## src/rtl/dmem_dump_reader.sv

```systemverilog
// dmem_dump_reader: streams a word-aligned window of the data BRAM over valid/ready; DMEM_DUMP_CHECKSUM_EN adds a running checksum port
module dmem_dump_reader #(
  parameter int ADDR_WIDTH = 10,
  parameter int DATA_WIDTH = 32,
  parameter int CNT_WIDTH  = 11
) (
  input  logic                  clk,
  input  logic                  rst,
  input  logic                  start,
  input  logic [ADDR_WIDTH-1:0] base_addr,
  input  logic [CNT_WIDTH-1:0]  word_count,
  output logic                  busy,
  output logic                  done,
  output logic [ADDR_WIDTH-1:0] dbg_addr,
  input  logic [DATA_WIDTH-1:0] dbg_data,
  output logic                  m_valid,
  input  logic                  m_ready,
  output logic [DATA_WIDTH-1:0] m_data,
  output logic [ADDR_WIDTH-1:0] m_addr,
  output logic                  m_last
`ifdef DMEM_DUMP_CHECKSUM_EN
  ,output logic [DATA_WIDTH-1:0] checksum
`endif
);
  typedef enum logic [1:0] {IDLE, FETCH, HOLD, DONE} state_t;
  state_t state, state_next;
  logic [ADDR_WIDTH-1:0] cur_addr;
  logic [CNT_WIDTH-1:0] rem;
  logic accept, hs, last_word;
  assign accept = state == IDLE && start;
  assign hs = state == HOLD && m_valid && m_ready;
  assign last_word = rem == CNT_WIDTH'(1);
  // state register
  always_ff @(posedge clk)
    if (!rst) state <= IDLE;
    else state <= state_next;
  // next-state logic
  always_comb begin
    state_next = state;
    case (state)
      IDLE:  state_next = start ? (word_count == '0 ? DONE : FETCH) : IDLE;
      FETCH: state_next = HOLD;
      HOLD:  state_next = hs ? (last_word ? DONE : FETCH) : HOLD;
      DONE:  state_next = IDLE;
      default: state_next = IDLE;
    endcase
  end
  // combinational outputs: busy spans every non-idle state, BRAM is addressed from the walk pointer
  always_comb begin
    busy = state != IDLE;
    dbg_addr = cur_addr;
  end
  // walk pointer, word counter, output beat register and the registered done pulse
  always_ff @(posedge clk) begin
    if (!rst) begin
      cur_addr <= '0;
      rem <= '0;
      m_valid <= 1'b0;
      m_data <= '0;
      m_addr <= '0;
      m_last <= 1'b0;
      done <= 1'b0;
    end else begin
      done <= state == DONE;
      if (accept) begin
        cur_addr <= base_addr & ~ADDR_WIDTH'(3);
        rem <= word_count;
      end
      if (state == FETCH) begin
        m_data <= dbg_data;
        m_addr <= cur_addr;
        m_valid <= 1'b1;
        m_last <= last_word;
      end
      if (hs) begin
        m_valid <= 1'b0;
        m_last <= 1'b0;
        rem <= rem - CNT_WIDTH'(1);
        if (!last_word) cur_addr <= cur_addr + ADDR_WIDTH'(4);
      end
    end
  end
`ifdef DMEM_DUMP_CHECKSUM_EN
  // running sum of accepted beats, restarted by each accepted start
  always_ff @(posedge clk)
    if (!rst || accept) checksum <= '0;
    else if (hs) checksum <= checksum + m_data;
`endif
endmodule
```

## config.mk

```make
export PLATFORM = asap7
export DESIGN_NAME = dmem_dump_reader
export DESIGN_NICKNAME = d
export VERILOG_FILES = /design/src/rtl/dmem_dump_reader.sv
export SDC_FILE = /design/constraint.sdc
export NUM_CORES = 1
export LEC_CHECK = 0
export BUFFER_PORTS_ARGS = -buffer_cell BUFx2_ASAP7_75t_R
export CELL_PAD_IN_SITES_DETAIL_PLACEMENT = 1
export CELL_PAD_IN_SITES_GLOBAL_PLACEMENT = 2
export CORE_AREA = 1 1 16.5 12.1
export CORNER = WC
export DETAILED_ROUTE_END_ITERATION = 12
export DIE_AREA = 0 0 17.5 13.1
export PLACE_DENSITY = 0.85
export SYNTH_ARGS = -nofsm -noshare
export SYNTH_HDL_FRONTEND = slang
export SYNTH_SLANG_ARGS = --single-unit
```

## constraint.sdc

```tcl
# times in ps, capacitances in fF
create_clock -name clk -period 485 [get_ports clk]
set_clock_uncertainty 10 [all_clocks]
set_input_delay 97 -clock clk [delete_from_list [all_inputs] [get_ports clk]]
set_output_delay 97 -clock clk [all_outputs]
set_load 3 [all_outputs]
```

* Word level (Yosys, flattened, before mapping)
Cells that the tools add are included.
** Word-level totals
- Output and inout port bits :: 56
- Register bits :: 68
- Bits of input ports :: 57
- Word-level logic and storage cells :: 33
** Operators by class
- Bitwise logic cells :: 1
- Add/subtract/negate cells :: 2
- Mux-type cells :: 10
- Eq/ne operators :: 4
- Reduce and logical (&&, ||, !) cells :: 8
** Operators with widths (number)
- two-way mux 10 bit :: 3
- two-way mux 11 bit :: 2
- == test 11 x 1 -> 1 bit, second input constant :: 1
- zero test 11 bit :: 1
- subtractor 11 x 1 -> 11 bit, second input constant :: 1
- adder 10 x 3 -> 10 bit, second input constant :: 1
- two-way mux 2 bit :: 4
- one-hot mux 2 bit (4 select lines) :: 1
- == test 2 bit, second input constant :: 2
- nonzero test 2 bit :: 2
- logical AND 1 bit :: 3
- == test 2 x 1 -> 1 bit, second input constant :: 1
- zero test 2 bit :: 1
- OR reduction 2 bit :: 1
- NOT 1 bit :: 1

* Longest topological paths before layout
Gate-level depths: netlist of run 1.
- Depth in word-level cells :: 5
- Mapped depth :: 8
- Depth with buffers taken out :: 5

* Worst setup path after synthesis of run 1
OpenSTA, ideal clock, no wires.
- Kind :: register to register
- Start point :: register state[1]
- End point :: register cur_addr[4] (netlist: dbg_addr[4])
- Path buffers :: 2
- Stages on the path, launching flop included :: 8
- Period minus slack after synthesis :: 391.1 ps
- Setup slack :: 93.9 ps
- Data arrival time :: 354.3 ps
- Setup time :: 26.9 ps
- Cells stage by stage :: DFFHQNx1 > INVx1 > AND4x1 > BUFx3 > OA21x2 > AO21x1 > OA211x2 > BUFx6f
** Between the ends
- Cells in the longest elaborated chain, start to end :: 5
- Elaborated cells between the ends (all ways) :: 8
- Classes of those cells :: 1 x eq/ne; 3 x mux; 4 x reduce/logical
** RTL lines
- from (decl) :: RTL line 26 : state_t state, state_next;
- from (signal assigned) :: RTL line 36 : else state <= state_next;
- zero test 2 bit :: RTL line 30 : assign accept = state == IDLE && start;
- logical AND 1 bit :: RTL line 30
- two-way mux 10 bit :: RTL line 65 : if (accept) begin
- two-way mux 10 bit :: RTL line 79 : if (!last_word) cur_addr <= cur_addr + ADDR_WIDTH'(4);
- two-way mux 10 bit (*) :: RTL line 75 : if (hs) begin
- to (signal assigned) :: RTL line 66 : cur_addr <= base_addr & ~ADDR_WIDTH'(3);
- to (signal assigned) :: RTL line 79
- to (decl) :: RTL line 27 : logic [ADDR_WIDTH-1:0] cur_addr;
Mark *: on every way between the ends. The rest lies on a longest branch, timed or not.
A chain may end at the register's enable or synchronous reset.

* Final worst setup path of run 1
- Start point :: register state[1]
- End point :: register cur_addr[9] (netlist: dbg_addr[9])
Same word-level chain as after synthesis.

==> results of run 1 <==
[flip-flops by register name, indices dropped and copies added, names as in the netlist]
register  count
m_addr       10
m_valid       1
dbg_addr     10
m_last        1
rem          11
m_data       32
state         2
done          1
[final timing paths]
path                  to  depth (start not counted)
max          dbg_addr[9]                          6
min          dbg_addr[8]                          3
max reg2reg  dbg_addr[9]                          6
min reg2reg  dbg_addr[0]                          2
[logic make-up (layout without fill, tap and decap cells)]
family          count (synthesis)  count (layout)  share of synthesized area, %
buf+inv                       132             203                          16.5
simple gates                   47              47                          9.77
xor+xnor                        1               1                         0.355
compound gates                153             153                          33.1
flops                          68              68                          40.2
[cell type report]
| type | count | area share [%] |
|---|---|---|
| sequential | 68 | 34.5 |
| clock buffer | 15 | 3.27 |
| timing repair buffer | 126 | 16.2 |
| multi-input combinational | 201 | 37.1 |
| inverter | 61 | 4.72 |
| clock inverter | 1 | 0.178 |
| tap | 80 | 4.06 |
[metal layers]
layer	routed length, um	part of all wire [%]	global-route usage [%]
M5	51	4.2	2.09
M7	0	0	0
M6	0	0	0
M4	137	11	3.53
M2	500	41	14.4
M3	517	43	12.0
[worst register-to-register path, stage by stage, from the launching register on]
cell                  delay [ps]
DFFHQNx2_ASAP7_75t_R          88
BUFx2_ASAP7_75t_R             68
AND3x1_ASAP7_75t_R            60
BUFx3_ASAP7_75t_R             59
OAI22x1_ASAP7_75t_R           55
AO32x1_ASAP7_75t_R            64
AO21x1_ASAP7_75t_R            35
[cell usage in the layout, fill, tap and decap left out, drive strengths merged]
cell type  instances
AOI22              1
NOR3               2
OA211             46
OR3                4
AND2               4
AO21              55
AND4               6
OR5                3
NAND3              1
XNOR2              1
AO22               3
OAI21              2
BUF              141
NOR2               1
OR2                5
OA21              22
OR4                3
OAI22              1
AND3              10
AOI21              9
INV               62
AO32               9
DFFHQN            68
NAND2              8
AOI211             5
[power by group]
group          leakage [nW]  switching (mW)  internal [mW]
sequential              183         0.00550          0.145
combinational           508          0.0398         0.0368
clock                  35.5          0.0465         0.0572
[repair_timing]
action,CTS,global route
endpoints found under the setup margin,0,2
resized for setup,0,1
hold endpoints to repair,0,0
setup buffers,0,1
hold buffers,0,0
==> parameters.txt, run 1 <==
Parameter                              Value

Run status
  Outcome ... finished, final reports clean

Final layout
  Count of non-filler cells in the finished layout ... roughly 550
  Antenna cells ... 0
  Syn-to-layout area delta ... 16.7%
  # nets final ... approximately 520
  Fraction of final layout cells with drive strength greater than 1 ... between 40 and 50%
  Area of the multi-input gates ... about 21 sq um
  Register Area ... ~20 sq um
  Filler Cell Count ... about 1,000
  Fraction of the core area covered by cells at the end of the flow ... 34.5%
  Final non-filler cell area ... 57.5 sq um

Clock tree
  Clk root buf ... BUFx4_ASAP7_75t_R
  Number of H-tree branching levels ... 3
  TritonCTS sink count ... 68
  Number of CTS-inserted buffers ... 9
  TritonCTS clock tree ... built
  Clock-pin slew reported for the worst setup and hold paths after clock tree synthesis ... about 34 ps
  Buffer levels on the longest clock path ... 2
  Clock latency on the worst-skew pair ... around 90 ps

Die
  Starting utilization of the core area ... 29.5%
  Die area ... approximately 230 sq um
  Number of ports placed on the die boundary ... 113
  Placeable core area ... between 150 and 200 sq um
  Die Height ... between 10 and 15 um
  Site row count ... 40
  Die width ... 17.5 um

Worst setup path
  Slowest cell on the critical path ... DFFHQNx2_ASAP7_75t_R
  Maximum fanout along the worst path ... 20
  Critical Path Source Type ... flip-flop
  Delay of the slowest cell on the worst path ... 88 ps
  Worst-path cell chain ... BUFx2 > AND3x1 > BUFx3 > OAI22x1 > AO32x1 > AO21x1
  Bufs and invs on worst path ... 2
  Worst EP arrival ... 519 ps
  Setup slack, reg-to-reg ... just over 40 ps
  Worst flop-to-flop path startpoint ... state[1]
  Required time at the worst-slack endpoint ... 561 ps
  Type of destination of the critical path ... flip-flop
  CP Launch Point ... state[1]
  Startpoint-to-endpoint class of the critical path ... flip-flop to flip-flop
  CP delay by family, top ... compound AO/OA/AOI/OAI gates

Timing
  Final Slew Violations ... 0
  Final cycle utilization of the critical path ... roughly nine tenths
  Maximum operating frequency ... around 2300 MHz
  Worst rel slew slack ... 38.2%
  Worst-margin pin slew ... between 150 and 200 ps
  Hold Fails Final Rpt ... 0
  RSZ-0062 raised after global routing ... false
  Slack of the critical path ... between 40 and 50 ps
  # setup viols final ... 0
  Shortest clock period the worst path allows after layout ... 444 ps
  Final sum of negative setup slack ... 0 ps
  Worst hold slack across all endpoints ... approximately 31 ps

Route
  Antenna violation net count after detailed routing ... 0
  DR pass1 iterations ... 3
  Vias per inst ... around 6.7
  Number of design-rule violations left by the first detailed-router iteration ... slightly above 60
  DRC violation count after routing ... 0
  Via count ... approximately 3.7k
  Detailed Route WL ... around 1200 um
  Wire per inst ... 2.19 um

Global routing
  Number of global-route vias before repair ... roughly 3.7k
  Overflow after GRT ... 0
  Wire length of the first global-routing pass ... between 1500 and 2000 um
  Total routing resource utilization after global routing ... about 6.5%
  Pin count of the biggest net entering global routing ... 38

Power and ir drop
  Pwr Density ... just under 6000 nW/um^2
  Static Leak ... 727 nW
  IR Drop Worst-Case VDD ... 1.62 mV
  Overall power consumption ... approximately 0.33 mW

Hold path
  Hold_sp ... base_addr[8]
  HP Class ... primary input to flip-flop

Synthesis
  Average size of a mapped cell ... around 0.12 sq um
  Synthesis-stage register bit count ... just under 70
  Leading cell types by total area after synthesis ... DFFHQNx1_ASAP7_75t_R, OA211x2_ASAP7_75t_R, AO21x1_ASAP7_75t_R, BUFx2_ASAP7_75t_R, INVx1_ASAP7_75t_R
  List of most frequent post-synthesis cells ... DFFHQNx1_ASAP7_75t_R, BUFx2_ASAP7_75t_R, INVx1_ASAP7_75t_R, AO21x1_ASAP7_75t_R, OA211x2_ASAP7_75t_R
  Most frequently used cell type in the post-synthesis netlist ... DFFHQNx1_ASAP7_75t_R
  Share of synthesized flip-flops with an asynchronous set or reset ... 0%
  Synth area leader ... DFFHQNx1_ASAP7_75t_R
  Synth cell types ... 32
  Cell count after synthesis ... 401
  Most common flop cell mapped by yosys ... DFFHQNx1_ASAP7_75t_R
  Yosys warns ... 1
  Synth top area share ... between 40% and 50%
  Post-synthesis instance area ... ~49 sq um
  Mapped Nets ... 458
  Part of the Yosys area used for sequential elements ... 40.2%

Place
  Half-perimeter wire length after placement ... 901 um
  Placer's final routability congestion estimate ... 0.521
  Placed Area ... 55.4 sq um
  DP Cell Count ... roughly 540
  Worst slack, placed ... roughly 19 ps
  Port Buffers ... 110

Flow run
  Max cap viols ... 0
No activity file was read; power rests on OpenSTA's default activity.
==> run 2, diff against run 1 <==
--- a/config.mk
+++ b/config.mk
@@ -14,3 +14,3 @@
 export DIE_AREA = 0 0 17.5 13.1
-export PLACE_DENSITY = 0.85
+export PLACE_DENSITY = 0.8
 export SYNTH_ARGS = -nofsm -noshare
==> constraint.sdc (replaced) <==
# times in ps, capacitances in fF
create_clock -name clk -period 485 [get_ports clk]
set_clock_uncertainty 10 [all_clocks]
set_input_delay 72.75 -clock clk [delete_from_list [all_inputs] [get_ports clk]]
set_output_delay 72.75 -clock clk [all_outputs]
set_load 3 [all_outputs]
==> run 2 against run 1 <==
Effect of this change: worst setup slack better by 5.5 ps; final cell count shrank 0.72%; critical path type unchanged; register-to-register slack improved by 5 ps; fmax is 1.3% higher; highest routed layer unchanged; die area stayed put; largest power group unchanged; total power grew 0.74%; critical path depth is 1 lower; critical endpoint is now rem[7]; clock power hardly changed; core utilization fell by 0.15 points.
==> parameters.txt, run 2 (same netlist as run 1, synthesis figures left out) <==
Parameter                              Value

Die
  Placeable core area ... roughly 170 sq um
  Die area ... about 230 sq um
  Number of ports placed on the die boundary ... 113
  Starting utilization of the core area ... slightly below 30%
  Die Height ... between 10 and 15 um
  Die width ... around 18 um
  Site row count ... 40

Worst setup path
  Worst R2R Path Depth ... 5
  Worst EP arrival ... 502 ps
  Startpoint-to-endpoint class of the critical path ... flip-flop to flip-flop
  Setup slack, reg-to-reg ... roughly 47 ps
  Type of destination of the critical path ... flip-flop
  End of the worst register-to-register path ... rem[7]
  Maximum fanout along the worst path ... 9
  Required time at the worst-slack endpoint ... 549 ps
  Worst flop-to-flop path startpoint ... state[0]
  Critical Path Source Type ... flip-flop

Global routing
  Pin count of the biggest net entering global routing ... 36
  Wire length of the first global-routing pass ... between 1500 and 2000 um
  Number of global-route vias before repair ... 3,661
  Total routing resource utilization after global routing ... 6.73%
  Overflow after GRT ... 0

Clock tree
  Post-CTS setup buffer count ... 0
  Clock latency on the worst-skew pair ... 93 ps
  Number of H-tree branching levels ... 3
  Resize count post-CTS ... 0
  TritonCTS sink count ... roughly 70
  Clk root buf ... BUFx4_ASAP7_75t_R
  Number of CTS-inserted buffers ... 9
  Buffer levels on the longest clock path ... 2
  Clock-pin slew reported for the worst setup and hold paths after clock tree synthesis ... ~33 ps
  Hold-fix buffers at CTS ... 0
  TritonCTS clock tree ... built

Timing
  Shortest clock period the worst path allows after layout ... ~440 ps
  Final cycle utilization of the critical path ... 90.3%
  Worst-margin pin slew ... 211 ps
  Maximum operating frequency ... approximately 2300 MHz
  Final sum of negative setup slack ... 0 ps
  Final Slew Violations ... 0
  # setup viols final ... 0
  Worst rel slew slack ... approximately 34%
  Hold Fails Final Rpt ... 0
  Slack of the critical path ... 47.0 ps
  RSZ-0062 raised after global routing ... false

Power and ir drop
  Overall power consumption ... ~0.33 mW
  Pwr Density ... 5830 nW/um^2
  Static Leak ... 724 nW
  IR Drop Worst-Case VDD ... 1.57 mV

Final layout
  Area of the multi-input gates ... ~21 sq um
  Register bank with the most flops ... m_data
  Commonest cells after routing, fill and taps aside ... BUFx2_ASAP7_75t_R, DFFHQNx1_ASAP7_75t_R, INVx1_ASAP7_75t_R
  Fraction of final layout cells with drive strength greater than 1 ... 47.4%
  Most common cell after layout, fill and taps aside ... BUFx2_ASAP7_75t_R
  Largest regs ... m_data x32, rem x11
  Antenna cells ... 0
  Flip-flop count of the largest register after layout ... 32
  Count of non-filler cells in the finished layout ... roughly 550
  Register Area ... ~20 sq um
  Syn-to-layout area delta ... 16.2%
  Fraction of the core area covered by cells at the end of the flow ... ~34%
  # nets final ... ~520
  Filler Cell Count ... around 1k

Place
  Port Buffers ... 110
  Half-perimeter wire length after placement ... just over 900 um
  Placer's final routability congestion estimate ... approximately 0.52
  DP Cell Count ... 533
  Worst slack, placed ... approximately 50 ps

Route
  Wire per inst ... about 2.3 um
  Number of design-rule violations left by the first detailed-router iteration ... 87
  Antenna violation net count after detailed routing ... 0
  DRC violation count after routing ... 0
  Detailed Route WL ... 1260 um
  Via count ... roughly 3.7k
  DR pass1 iterations ... 4
  Vias per inst ... around 7

Hold path
  HP Class ... primary input to flip-flop
  Hold_sp ... base_addr[8]
  Hold Path Depth ... 3
  Worst-case hold path end point ... dbg_addr[8]

Flow run
  Max cap viols ... 0

Run status
  Outcome ... finished, final reports clean
==> run 2: how the worst max path moves through the flow <==
| stage | startpoint | end | slack [ps] | cells past startpoint |
|---|---|---|---|---|
| 2_1_floorplan | state[1] | dbg_addr[4] | 94 | 7 |
| 3_3_place_gp | state[0] | rem[7] | 55 | 5 |
| 3_5_place_dp | state[0] | rem[7] | 50 | 5 |
| 4_1_cts | state[0] | rem[7] | 48 | 5 |
| 5_1_grt | state[0] | rem[7] | 33 | 5 |
| 6_report | state[0] | rem[7] | 47 | 5 |
==> run 2: stage by stage <==
step	hold slack, ps	cell area [sq um]
final	6.29	57.2
after global routing	0.412	57.2
after CTS	3.51	57.2
after detailed placement	83.4	55.3
after global placement	81.9	55.3
after floorplan	73.8	49.3
==> run 2: area by class of cell <==
cell class,instances,area share [%]
Clock inverter,2,0.255
Tap cell,80,4.08
Clock buffer,13,3.21
Timing Repair Buffer,123,15.8
Sequential cell,68,34.7
Inverter,61,4.74
Multi-Input combinational cell,201,37.2
==> run 2: critical path, stage by stage (launching register included) <==
cell	delay [ps]
DFFHQNx1_ASAP7_75t_R	130
AND4x1_ASAP7_75t_R	114
BUFx3_ASAP7_75t_R	61
AND4x1_ASAP7_75t_R	48
AO21x1_ASAP7_75t_R	24
OA21x2_ASAP7_75t_R	31
==> run 2: per-layer routing <==
metal | routed length [um] | track usage (%) | vias up
M7 | 0 | 0 | -
M6 | 0 | 0 | 0
M5 | 38 | 1.47 | 0
M4 | 171 | 4.43 | 44
M3 | 512 | 11.5 | 212
M2 | 537 | 15.8 | 2021
M1 | - | - | 1468
==> run 2: where the power goes <==
part | internal (mW) | total (mW) | leakage (nW) | switching, mW
sequential | 0.145 | 0.151 | 183 | 0.00572
combinational | 0.0363 | 0.0768 | 504 | 0.0399
clock | 0.0586 | 0.106 | 36.3 | 0.0476
==> run 3, diff against run 2 <==
Settings changed: BUFFER_PORTS_ARGS -buffer_cell BUFx2_ASAP7_75t_R to -buffer_cell BUFx4_ASAP7_75t_R.
Clock period 485 ps to 513 ps, I/O delays scaled along.
==> run 3 against run 2 <==
Effect of this change: final cell count shrank 0.36%; first-iteration DRC count shrank 8.0%; worst hold slack gained 15 ps; highest routed layer unchanged.
==> parameters.txt, run 3 (same netlist as run 1, synthesis figures left out) <==
Parameter                              Value

Timing
  # setup viols final ... 0
  Worst hold slack across all endpoints ... roughly 21 ps
  Final cycle utilization of the critical path ... between 90% and 100%
  Slack of the critical path ... just over 50 ps
  RSZ-0062 raised after global routing ... false
  Hold Fails Final Rpt ... 0
  Final Slew Violations ... 0
  Shortest clock period the worst path allows after layout ... between 400 and 500 ps
  Maximum operating frequency ... 2160 MHz
  Worst rel slew slack ... 34.7%
  Final sum of negative setup slack ... 0 ps
  Worst-margin pin slew ... about 210 ps

Power and ir drop
  Cell internal power dissipation ... ~0.22 mW
  Logic pwr share ... 25.1%
  Overall power consumption ... roughly 0.32 mW
  Sequential fraction of design power ... between 40 and 50%
  NetSw ... about 0.093 mW
  Static Leak ... approximately 840 nW
  Pwr Density ... ~5300 nW/um^2
  IR Drop Worst-Case VDD ... between 1 and 1.5 mV
  Share of total power consumed by net switching ... between 20% and 30%
  Clock power share ... slightly above 30%

Clock tree
  Buffer levels on the longest clock path ... 2
  Hold-fix buffers at CTS ... 0
  TritonCTS sink count ... 68
  Number of CTS-inserted buffers ... 9
  Post-CTS setup buffer count ... 0
  Number of H-tree branching levels ... 3
  Resize count post-CTS ... 0
  Clock-pin slew reported for the worst setup and hold paths after clock tree synthesis ... between 30 and 40 ps
  Clk root buf ... BUFx4_ASAP7_75t_R
  Clock latency on the worst-skew pair ... around 92 ps
  TritonCTS clock tree ... built

Final layout
  Register bank with the most flops ... m_data
  Final non-filler cell area ... between 60 and 70 sq um
  Antenna cells ... 0
  # nets final ... ~520
  Fraction of the core area covered by cells at the end of the flow ... between 30% and 40%
  Count of non-filler cells in the finished layout ... between 500 and 600
  Fraction of final layout cells with drive strength greater than 1 ... between 40% and 50%
  Commonest cells after routing, fill and taps aside ... BUFx4_ASAP7_75t_R, DFFHQNx1_ASAP7_75t_R, INVx1_ASAP7_75t_R
  Largest regs ... m_data x32, rem x11
  Most common cell after layout, fill and taps aside ... BUFx4_ASAP7_75t_R
  Flip-flop count of the largest register after layout ... 32
  Syn-to-layout area delta ... 22.1%
  Filler Cell Count ... slightly below 1k

Worst setup path
  CP delay by family, top ... buffers and inverters
  Required time at the worst-slack endpoint ... 574 ps
  Worst flop-to-flop path startpoint ... state[1]
  Startpoint-to-endpoint class of the critical path ... flip-flop to flip-flop
  End of the worst register-to-register path ... m_addr[0]
  Delay of the slowest cell on the worst path ... roughly 120 ps
  Worst EP arrival ... roughly 520 ps
  Maximum fanout along the worst path ... 36
  Worst R2R Path Depth ... 4
  Worst-path cell chain ... BUFx2 > NAND2x1 > BUFx3 > OA211x2
  Type of destination of the critical path ... flip-flop
  Critical Path Source Type ... flip-flop
  Slowest cell on the critical path ... DFFHQNx2_ASAP7_75t_R
  Setup slack, reg-to-reg ... 51 ps
  Bufs and invs on worst path ... 2

Route
  Detailed Route WL ... around 1200 um
  Number of design-rule violations left by the first detailed-router iteration ... 80
  DR pass1 iterations ... 4
  Vias per inst ... 6.88
  Wl on M2 ... approximately 550 um
  Antenna violation net count after detailed routing ... 0
  Via count ... approximately 3.8k
  WL M3 ... roughly 500 um
  Wire per inst ... about 2.2 um
  DRC violation count after routing ... 0
  M4 wire length ... roughly 140 um

Place
  Half-perimeter wire length after placement ... 884 um
  Placer's final routability congestion estimate ... around 0.53
  DP Cell Count ... 530
  Port Buffers ... 110
  Placed Area ... a little under 60 sq um
  Worst slack, placed ... about 46 ps

Global routing
  Pin count of the biggest net entering global routing ... 46
  Number of global-route vias before repair ... 3,646
  Overflow after GRT ... 0
  Wire length of the first global-routing pass ... 1890 um
  Total routing resource utilization after global routing ... ~6.5%

Hold path
  Hold_sp ... word_count[9]
  HP Class ... primary input to flip-flop
  Hold Path Depth ... 3
  Worst-case hold path end point ... rem[9]

Flow run
  Max cap viols ... 0

Die
  Die width ... 17.5 um
  Die Height ... about 13 um
  Die area ... approximately 230 sq um
  Site row count ... 40
  Number of ports placed on the die boundary ... 113
  Starting utilization of the core area ... 29.5%
  Placeable core area ... roughly 170 sq um

Run status
  Outcome ... finished, final reports clean
[run 3: how the worst max path moves through the flow]
stage / start / endpoint / slack, ps / cells after the start
2_1_floorplan: state[1] / dbg_addr[4] / 122 / 7
5_1_grt: state[1] / m_data[5] / 25 / 4
3_3_place_gp: state[1] / m_data[8] / 45 / 4
3_5_place_dp: state[1] / m_data[6] / 46 / 4
4_1_cts: state[1] / m_addr[1] / 41 / 4
6_report: state[1] / m_addr[0] / 51 / 4
[run 3: layout make-up]
class	instances	area (sq um)	area share [%]
clock buffer	10	1.36	2.25
tap	80	2.33	3.88
sequential	68	19.8	33.0
inverter	61	2.71	4.51
timing repair buffer	120	12.1	20.1
multi-input combinational	201	21.3	35.4
clock inverter	6	0.539	0.897
[run 3: power groups by stage]
| stage | Sequential [mW] | Combinational, mW | Clock, mW |
|---|---|---|---|
| floorplan | 0.146 | 0.0600 | 0 |
| global placement | 0.147 | 0.0797 | 0 |
| detailed placement | 0.147 | 0.0804 | 0 |
| CTS | 0.142 | 0.0807 | 0.0975 |
| global route | 0.143 | 0.0840 | 0.101 |
| finish | 0.142 | 0.0797 | 0.0959 |
[run 3: routing by layer]
metal / share of wire, % / global-route usage (%)
M2: 44 / 16.1
M3: 41 / 11.0
M7: 0 / 0
M5: 3.7 / 1.72
M4: 11 / 3.47
M6: 0 / 0
[run 3: worst register-to-register path: stages, from the launching register on]
cell,delay (ps)
DFFHQNx2_ASAP7_75t_R,124
BUFx2_ASAP7_75t_R,96
NAND2x1_ASAP7_75t_R,58
BUFx3_ASAP7_75t_R,78
OA211x2_ASAP7_75t_R,74
